**config.mk**
```make
export PLATFORM = ihp-sg13g2
export DESIGN_NAME = serial_mag_comp8
export DESIGN_NICKNAME = d
export VERILOG_FILES = /design/src/rtl/serial_mag_comp8_pkg.sv /design/src/rtl/serial_mag_comp8_cmp_slice2.sv /design/src/rtl/serial_mag_comp8.sv
export SDC_FILE = /design/constraint.sdc
export NUM_CORES = 1
export LEC_CHECK = 0
export ABC_AREA = 1
export BUFFER_PORTS_ARGS = -buffer_cell sg13g2_buf_2
export CORE_MARGIN = 24
export CORE_UTILIZATION = 52
export DETAILED_ROUTE_END_ITERATION = 8
export PLACE_DENSITY = 0.75
export SYNTH_ARGS = -nofsm -noshare
export SYNTH_HDL_FRONTEND = slang
export SYNTH_SLANG_ARGS = --single-unit
```
**constraint.sdc**
```tcl
create_clock -name clk -period 1.85 [get_ports clk]
set_input_delay 0.37 -clock clk [delete_from_list [all_inputs] [get_ports clk]]
set_output_delay 0.37 -clock clk [all_outputs]
set_load 0.03 [all_outputs]
```
**src/rtl/serial_mag_comp8_pkg.sv**
```systemverilog
// Shared ALU compare definitions: slice width, flag triple and FSM states.
package serial_mag_comp8_pkg;

  localparam int SLICE_W = 2;

  // Greater / equal / less flag triple, exactly one-hot when meaningful.
  typedef struct packed {
    logic g;
    logic e;
    logic l;
  } cmp_flags_t;

  typedef enum logic [1:0] {
    ST_IDLE = 2'd0,
    ST_SCAN = 2'd1,
    ST_HOLD = 2'd2
  } cmp_state_t;

endpackage

```
**src/rtl/serial_mag_comp8_cmp_slice2.sv**
```systemverilog
// Combinational 2-bit unsigned magnitude comparator.
module cmp_slice2
  import serial_mag_comp8_pkg::*;
(
  input  logic [SLICE_W-1:0] i_a,
  input  logic [SLICE_W-1:0] i_b,
  output cmp_flags_t         o_flags
);

  // Plain unsigned compare of one operand slice.
  always_comb begin
    o_flags.g = (i_a > i_b);
    o_flags.e = (i_a == i_b);
    o_flags.l = (i_a < i_b);
  end

endmodule

```
**src/rtl/serial_mag_comp8.sv**
```systemverilog
// Iterative magnitude comparator: captures A/B, scans 2-bit slices MSB-first,
// and returns a one-hot G/E/L result over a valid/ready handshake.
// WIDTH must be even and >= 2.
module serial_mag_comp8
  import serial_mag_comp8_pkg::*;
#(
  parameter int WIDTH      = 8,
  parameter bit EARLY_EXIT = 1'b0
)
(
  input  logic             clk,
  input  logic             rst_n,
  input  logic             in_valid,
  output logic             in_ready,
  input  logic [WIDTH-1:0] A,
  input  logic [WIDTH-1:0] B,
  output logic             out_valid,
  input  logic             out_ready,
  output logic             G,
  output logic             E,
  output logic             L,
  output logic             busy
);

  localparam int N     = WIDTH / SLICE_W;
  localparam int IDX_W = (N > 1) ? $clog2(N) : 1;
  localparam logic [IDX_W-1:0] IDX_TOP = IDX_W'(N - 1);

  cmp_state_t       r_state;
  logic [WIDTH-1:0] r_a;
  logic [WIDTH-1:0] r_b;
  logic [IDX_W-1:0] r_idx;
  cmp_flags_t       r_run;
  logic             r_in_ready;
  logic             r_out_valid;
  logic             r_busy;
  logic             r_g;
  logic             r_e;
  logic             r_l;

  logic [SLICE_W-1:0] w_sa;
  logic [SLICE_W-1:0] w_sb;
  cmp_flags_t         w_slice;
  cmp_flags_t         w_nxt;
  logic               w_done;

  // Select the slice addressed by the index counter from the captured operands.
  always_comb begin
    w_sa = '0;
    w_sb = '0;
    for (int i = 0; i < N; i++) begin
      if (r_idx == IDX_W'(i)) begin
        w_sa = r_a[i*SLICE_W +: SLICE_W];
        w_sb = r_b[i*SLICE_W +: SLICE_W];
      end
    end
  end

  cmp_slice2 u_slice (
    .i_a     (w_sa),
    .i_b     (w_sb),
    .o_flags (w_slice)
  );

  // Fold the current slice into the running flags; once decided, MSB wins.
  always_comb begin
    w_nxt = r_run;
    if (r_run.e && !w_slice.e) begin
      w_nxt.e = 1'b0;
      w_nxt.g = w_slice.g;
      w_nxt.l = w_slice.l;
    end
    w_done = (r_idx == '0) || (EARLY_EXIT && !w_nxt.e);
  end

  // Control FSM with index counter, operand capture and registered outputs.
  always_ff @(posedge clk or negedge rst_n) begin
    if (!rst_n) begin
      r_state     <= ST_IDLE;
      r_a         <= '0;
      r_b         <= '0;
      r_idx       <= '0;
      r_run       <= '0;
      r_in_ready  <= 1'b1;
      r_out_valid <= 1'b0;
      r_busy      <= 1'b0;
      r_g         <= 1'b0;
      r_e         <= 1'b0;
      r_l         <= 1'b0;
    end else begin
      unique case (r_state)
        ST_IDLE: begin
          if (in_valid && r_in_ready) begin
            r_a        <= A;
            r_b        <= B;
            r_idx      <= IDX_TOP;
            r_run      <= '{g: 1'b0, e: 1'b1, l: 1'b0};
            r_in_ready <= 1'b0;
            r_busy     <= 1'b1;
            r_state    <= ST_SCAN;
          end
        end
        ST_SCAN: begin
          r_run <= w_nxt;
          if (w_done) begin
            r_g         <= w_nxt.g;
            r_e         <= w_nxt.e;
            r_l         <= w_nxt.l;
            r_out_valid <= 1'b1;
            r_busy      <= 1'b0;
            r_state     <= ST_HOLD;
          end else begin
            r_idx <= r_idx - 1'b1;
          end
        end
        ST_HOLD: begin
          if (out_ready) begin
            r_out_valid <= 1'b0;
            r_in_ready  <= 1'b1;
            r_state     <= ST_IDLE;
          end
        end
        default: begin
          r_state     <= ST_IDLE;
          r_in_ready  <= 1'b1;
          r_out_valid <= 1'b0;
          r_busy      <= 1'b0;
        end
      endcase
    end
  end

  assign in_ready  = r_in_ready;
  assign out_valid = r_out_valid;
  assign busy      = r_busy;
  assign G         = r_g;
  assign E         = r_e;
  assign L         = r_l;

endmodule
```
Yosys cells after proc, flatten, opt, wreduce, memory -nomap -nowiden:

Index checks and enable logic that the tools add are counted.

* output and inout bits: 6
* register bits: 29
* bits of input ports: 20
* logic and storage cells: 70

* bitwise gates (word level): 3
* multiplexer cells: 27
* equal/unequal tests: 10
* reduce and logical (&&, ||, !) cells: 14
* $lt $le $gt $ge: 2
* add/sub/neg operators: 1

Operator list (count)
* $mux W2: 13
* $reduce_and A3 Y1: 5
* $pmux W1 S3: 3
* $ne A2 B2 Y1 const B: 4
* $eq A2 B2 Y1 const B: 3
* $mux W1: 6
* $mux W3: 2
* $pmux W2 S3: 1
* $pmux W3 S2: 1
* $reduce_and A2 Y1: 3
* $eq A2 B1 Y1 const B: 2
* $logic_not A2 Y1: 2
* $pmux W2 S2: 1
* $not A1 Y1: 3
* $eq A2 B2 Y1: 1
* $gt A2 B2 Y1: 1
* $logic_and A1 B1 Y1: 2
* $lt A2 B2 Y1: 1
* $reduce_bool A2 Y1: 1
* $sub A2 B1 Y2 const B: 1
* $logic_not A1 Y1: 1

Depth between registers and ports, before layout:

Gate-level depths: netlist of the first run.

* word-level depth: 10
* gate-level depth with buffers: 13
* gate-level depth less buffers: 13

Hierarchy:

A second synthesis of the first run with hierarchy kept.

* cell total of the unflattened synthesis: 132
* area total of the unflattened synthesis: 2469.1 um2

By module, submodules not included
* serial_mag_comp8: seq. area each 1420.7 um2, instances 1, area an instance 2362.1 um2, cells an instance 120
* cmp_slice2: seq. area each 0.0 um2, instances 1, area an instance 107.0 um2, cells an instance 12

Least setup slack after synthesis of the first run:

OpenSTA, ideal clock, no wires.

* path kind: in2reg
* start: in in_valid
* end: reg r_b[5]
* data arrival time: 0.881 ns
* path slack: 0.851 ns
* required time: 1.732 ns
* stages: 4
* library setup time: 0.118 ns
* path buffers: 1
* cells stage by stage: nor2b_1 nand2_1 buf_1 mux2_1

* word-level cells in the longest chain between the ends: 2

RTL lines
* from (decl): line serial_mag_comp8.sv:13 `input logic in_valid,`
* $logic_and A1 B1 Y1: line serial_mag_comp8.sv:93 `if (in_valid && r_in_ready) begin`
* $reduce_and A2 Y1 (no line)
* to (signal assigned): line serial_mag_comp8.sv:81 `r_b <= '0;`
* to (signal assigned): line serial_mag_comp8.sv:95 `r_b <= B;`
* to (decl): line serial_mag_comp8.sv:31 `logic [WIDTH-1:0] r_b;`

No other way between the ends.
A chain may end at the register's enable or synchronous reset.

Worst setup path in the final report of the first run:

* start: reg r_idx[1]
* end: reg r_g, in the netlist G

* word-level cells in the longest chain between the ends: 9
* elaborated cells on any way between the ends: 18
* those cells by class: 1 x order compare; 4 x eq/ne; 9 x mux; 4 x reduce/logical

RTL lines
* from (decl): line serial_mag_comp8.sv:32 `logic [IDX_W-1:0] r_idx;`
* from (signal assigned): line serial_mag_comp8.sv:113 `r_idx <= r_idx - 1'b1;`
* $logic_not A2 Y1: line serial_mag_comp8.sv:52, serial_mag_comp8.sv:73
* $mux W2 (4 in series): line serial_mag_comp8.sv:52 `if (r_idx == IDX_W'(i)) begin`
* $eq A2 B2 Y1: line serial_mag_comp8_cmp_slice2.sv:13 `o_flags.e = (i_a == i_b);`
* $logic_not A1 Y1: line serial_mag_comp8.sv:68 `if (r_run.e && !w_slice.e) begin`
* $logic_and A1 B1 Y1: line serial_mag_comp8.sv:68
* $mux W3: line serial_mag_comp8.sv:68
* to (signal assigned): line serial_mag_comp8.sv:106 `r_g <= w_nxt.g;`
* to (decl): line serial_mag_comp8.sv:37 `logic r_g;`

Parallel ways exist; a longest one is shown, timed or not.

==> results of run 1 <==
## metrics by stage
step / hold slack [ns] / setup WS, ns / cell area, um^2
2_1_floorplan: 0.269 / 0.851 / 2670
3_3_place_gp: 0.278 / 0.576 / 2890
3_5_place_dp: 0.282 / 0.570 / 2890
4_1_cts: 0.294 / 0.581 / 3040
5_1_grt: 0.303 / 0.420 / 3040
6_report: 0.293 / 0.571 / 3040
## logic make-up (layout without fill, tap and decap cells)
logic type             Yosys count  in the layout  share of synthesized area
multiplexers                    15             15                      0.102
buffers and inverters           21             62                     0.0611
AO/OA/AOI/OAI                   11             11                     0.0374
AND/OR/NAND/NOR                 84             84                      0.268
flip-flops                      29             29                      0.532
## worst max path at each step
stage	startpoint	end	cells after the start
after CTS	r_idx[1]	L	13
after global routing	r_idx[0]	L	14
after global placement	in_valid	r_a[6]	5
after floorplan	in_valid	r_b[5]	4
final	r_idx[1]	G	13
after detailed placement	in_valid	r_a[4]	5
## sequential cells by signal (all words and copies together), names as in the netlist
register,flops
E,1
G,1
L,1
busy,1
in_ready,1
out_valid,1
r_a,8
r_b,8
r_idx,2
r_run,3
r_state,2
## final cells by class
| type | instances | area (um^2) | area share |
|---|---|---|---|
| Clock buffer | 9 | 131 | 0.0430 |
| Clock inverter | 3 | 16.3 | 0.00537 |
| Inverter | 17 | 99.8 | 0.0328 |
| Multi-Input combinational cell | 110 | 1090 | 0.358 |
| Sequential cell | 29 | 1420 | 0.467 |
| Timing Repair Buffer | 33 | 285 | 0.0937 |
## where the power goes
group	internal, mW	total (mW)	switching (mW)
combinational	0.405	0.927	0.522
clock	0.182	0.327	0.145
sequential	1.26	1.39	0.129
## metal layers
| layer | part of all wire | wire length, um | up-vias |
|---|---|---|---|
| Metal5 | 0 | 0 | - |
| Metal1 | - | - | 618 |
| Metal3 | 0.43 | 1900 | 13 |
| Metal2 | 0.56 | 2490 | 469 |
| Metal4 | 0.014 | 63 | 0 |
## layout by cell type, fill, tap and decap left out
cell	instances
buf_4	9
inv_1	16
a21oi_1	3
nand2b_1	1
nor3_1	4
inv_2	4
nand2b_2	1
nor2_2	7
nor2b_1	6
o21ai_1	8
nand2_2	7
nand2_1	28
dfrbpq_1	29
mux2_1	15
nand3_1	15
buf_1	8
buf_2	25
nor2_1	15
## worst max-delay path: cells and delay by family, from the launching register on
kind | cells | cell delay (ns)
buffers and inverters | 2 | 0.23
AND/OR/NAND/NOR | 11 | 0.70
flip-flops | 1 | 0.23
==> impl_metrics.ini, run 1 <==
[status]
status = finished clean

[setup_path]
end_kind = flop
worst-path-max-fanout = 8
crit_top_cell = nor2_2
crit_chain = buf_1, nor2_2, nand2_1, nand2_1, nor2_2, inv_2, nor2_2, nor2_2, nand2_2, nand2_2, nand2b_2, nand3_1, nand2_1
slowest_delay_ns = 0.23
r2r_setup_slack_ns = 0.57
r2r-start = r_idx[1]
cp_slowest_cell = dfrbpq_1
worst_ep_required_time_ns = 1.95
crit_path_start_kind = flop
path_class = flop to flop
critPathArrivalTime_ns = 1.38
r2r_cells = 13
r2r_end = G

[die]
die_h_um = 120
die_width_um = 120
std_cell_rows = 18
dieArea_mm2 = 0.0143
core_area_mm2 = 0.00487
pin_count = 26
taps = 0
start_util = 0.549

[detailed_routing]
ant_nets = 0
via_per_inst = 5.47
drt_iter0_drc = 62
drt_pass1_iterations = 4
drt_wl_total_um = 4460
post_drt_wl_per_cell_um = 22.2
drcViolationCount = 0
num_vias = 1100

[clock_tree]
cts_root_buffer = buf_4
clk_latency_ns = 0.21
cts_tree = done
htreeDepth = 3
numCtsBuffers = 9
cts_setup_buffers = 0
cts.sinks = 29
cts_buffer_depth = 2
clk_pin_slew_worst_paths_ns = 0.04
cts_hold_buf = 0
post_cts_resized = 0

[sta]
drv_fanout = 0
setup_viol = 0
finClkSkew_ns = 0.00290
finalSetupTns_ns = 0
worstMarginPinSlew_ns = 0.251
rsz0062_at_grt = false
final-hold-violation-count = 0
finalCriticalPeriod_ns = 1.28
max_slew_margin = 0.900
slew_viol_final = 0
max_freq_ghz = 0.782
min_period_over_period = 0.691

[yosys]
netlist.area_leader.share = 0.532
synth.most_common_cell = dfrbpq_1
ys_ff_latch = 29
yosysUniqueCellTypes = 18
netlist_top_cells_count = 29 x dfrbpq_1, 28 x nand2_1, 15 x mux2_1, 15 x nand3_1, 15 x nor2_1
ys_warn_count = 1
synth_nets = 180
postSynthCellCount = 160
syn_avg_cell_area_um2 = 16.7
synth_largest_area_cell = dfrbpq_1
synth_area_leaders = dfrbpq_1 53%, mux2_1 10%, nand2_1 7.6%
syn_area_mm2 = 0.00267
synth-seq-area-share = 0.532
synthFlopType = dfrbpq_1

[cells_and_area]
drive_gt1_frac = 0.264
stdcell_count = 201
fill_cells = 246
final_core_utilization = 0.625
final_nets = 220
area_growth_syn_to_layout_pct = 13.8
num_antenna_cells = 0

[placed_design]
dp.cells = 189
gp_congestion = 0.471
dp_hpwl_um = 3620
place.port_buffers = 25

[pwr]
power_mw = 2.64
power-per-cell-area_mw_per_mm2 = 870
p_leak_nw = 132
peakVddDrop_mv = 7.31

[grt]
grt_pass1_wl_um = 7280
overflow = 0
grt_max_degree = 9
grt_use_total = 0.0482
grt_pass1_vias = 1196
grt_busiest_layer = Metal2
use_metal3 = 0.0775
gr-usage-metal4 = 0
antenna_found_initial = 0
use_metal2 = 0.120

[flow_run]
cap_viol_max_count = 0

[hold_path]
hold_class = flop to flop
hold_start = r_run[2]
holdPathEnd = r_run[2]
hold_depth = 2
(Power assumes the default switching activity.)
==> inputs of run 2 (changes only) <==
==> constraint.sdc (replaced) <==
create_clock -name clk -period 1.2 [get_ports clk]
set_input_delay 0.24 -clock clk [delete_from_list [all_inputs] [get_ports clk]]
set_output_delay 0.24 -clock clk [all_outputs]
set_load 0.03 [all_outputs]
==> run 2 against run 1 <==
Compared with the run above: cell area up 2.5%; routed wire length is 4.1% higher; global-route usage is 0.087 points higher; via count is 5.6% higher; critical endpoint is now L; first-iteration DRC count rose by 16%; power up 59%; fmax increased by 15%.
==> impl_metrics.ini, run 2 (synthesis gave the netlist of run 1 again) <==
[status]
status = finished clean

[cells_and_area]
drive_gt1_frac = 0.296
fill_cells = 252
seqCellArea_mm2 = 0.00142
layout_common_cells = 28 x nand2_1, 27 x dfrbpq_1, 27 x buf_2
top_regs = r_a x8, r_b x8, r_run x3
final_common_cell = nand2_1
final_nets = 225
multiInputGateArea_mm2 = 0.00109
num_antenna_cells = 0
design_area_mm2 = 0.00312
stdcell_count = 206
area_growth_syn_to_layout_pct = 16.6

[sta]
finClkSkew_ns = 0.00307
setup_viol = 0
worstMarginPinSlew_ns = 0.240
drv_fanout = 0
finalCriticalPeriod_ns = 1.12
finalSetupTns_ns = 0
max_freq_ghz = 0.896
min_period_over_period = 0.930
fin_hold_ws_ns = 0.203
max_slew_margin = 0.904
final-hold-violation-count = 0
slew_viol_final = 0

[detailed_routing]
drcViolationCount = 0
drt_pass1_iterations = 4
drt_wl_total_um = 4640
drt_iter0_drc = 72
dr_wl_metal4_um = 178
via_per_inst = 5.64
metal3RoutedLength_um = 1880
num_vias = 1162
ant_nets = 0
post_drt_wl_per_cell_um = 22.5
wl_metal2_um = 2570

[setup_path]
worst-path-max-fanout = 6
worst_ep_required_time_ns = 1.30
r2r_setup_slack_ns = 0.08
end_kind = flop
crit_path_start_kind = flop
critPathArrivalTime_ns = 1.22
path_class = flop to flop

[pwr]
p_leak_nw = 128
p_sw_mw = 1.27
power-per-cell-area_mw_per_mm2 = 1350
p_int_mw = 2.93
peakVddDrop_mv = 7.31
share_comb_of_total_power = 0.367
power_frac_seq = 0.513
power_frac_clock = 0.120
switching_share = 0.303

[hold_path]
hold_class = input pin to flop

[placed_design]
gp_congestion = 0.485
place.port_buffers = 25
dp.cells = 191
dp_hpwl_um = 3640
dpl_cell_area_mm2 = 0.00293

[grt]
antenna_found_initial = 0
grt_use_total = 0.0490
grt_pass1_vias = 1251
overflow = 0
grt_max_degree = 9
grt_pass1_wl_um = 7490

[die]
std_cell_rows = 18
die_h_um = 120
pin_count = 26
start_util = 0.549
core_area_mm2 = 0.00487
dieArea_mm2 = 0.0143
die_width_um = 120
taps = 0

[clock_tree]
clk_pin_slew_worst_paths_ns = 0.04
cts_hold_buf = 0
numCtsBuffers = 9
cts_root_buffer = buf_4
cts_buffer_depth = 2
cts_tree = done
cts.sinks = 29
clk_latency_ns = 0.22
htreeDepth = 3

[flow_run]
cap_viol_max_count = 0
[run 2: what timing repair did]
action | 4_1_cts | 5_1_grt
setup buffers | 2 | 1
pin swaps | 1 | 0
gates resized for setup | 0 | 6
endpoints found under the setup margin | 1 | 6
[run 2: final timing paths]
path	startpoint	endpoint	cells past startpoint
min	B[1]	r_b[1]	3
max in group asynchronous	rst_n	r_b[7]	2
min reg2reg	out_valid	out_valid	2
min in group asynchronous	rst_n	r_a[7]	1
max reg2reg	r_idx[0]	L	13
max	r_idx[0]	L	13
[run 2: power by group through the flow]
| stage | logic [mW] | registers (mW) | clock network (mW) |
|---|---|---|---|
| floorplan | 1.13 | 2.16 | 0 |
| global placement | 1.43 | 2.15 | 0 |
| global route | 1.72 | 2.20 | 0.563 |
| finish | 1.54 | 2.15 | 0.505 |
| detailed placement | 1.49 | 2.16 | 0 |
| CTS | 1.51 | 2.15 | 0.517 |
[run 2: routing by layer]
metal	track usage	share of wire	vias up
Metal3	0.0737	0.40	29
Metal5	0	0.0030	-
Metal4	0.00398	0.038	2
Metal1	-	-	630
Metal2	0.125	0.55	501
[run 2: final cells by class]
cell class	instances	area share
sequential	29	0.457
clock inverter	3	0.00524
clock buffer	9	0.0419
inverter	17	0.0326
timing repair buffer	38	0.114
multi-input combinational	110	0.349
[run 2: through the flow]
stage                     power, mW  utilization  worst slack [ns]
after CTS                      4.18        0.636            0.0399
after floorplan                3.29            -             0.224
after detailed placement       3.65        0.603           0.00708
final                          4.20        0.640            0.0839
after global placement         3.58        0.603             0.103
after global routing           4.48        0.640         -0.000241
[run 2: critical path, stage by stage, from the launching register on]
cell	delay [ns]
dfrbpq_2	0.22
buf_1	0.09
nand2_1	0.10
nor2b_1	0.08
nor2_1	0.05
nand2_1	0.05
nor2_2	0.04
nor2_2	0.08
nand2_2	0.06
nand2_2	0.05
nand2_2	0.05
nand2_2	0.04
nand2_1	0.05
nand2_1	0.04
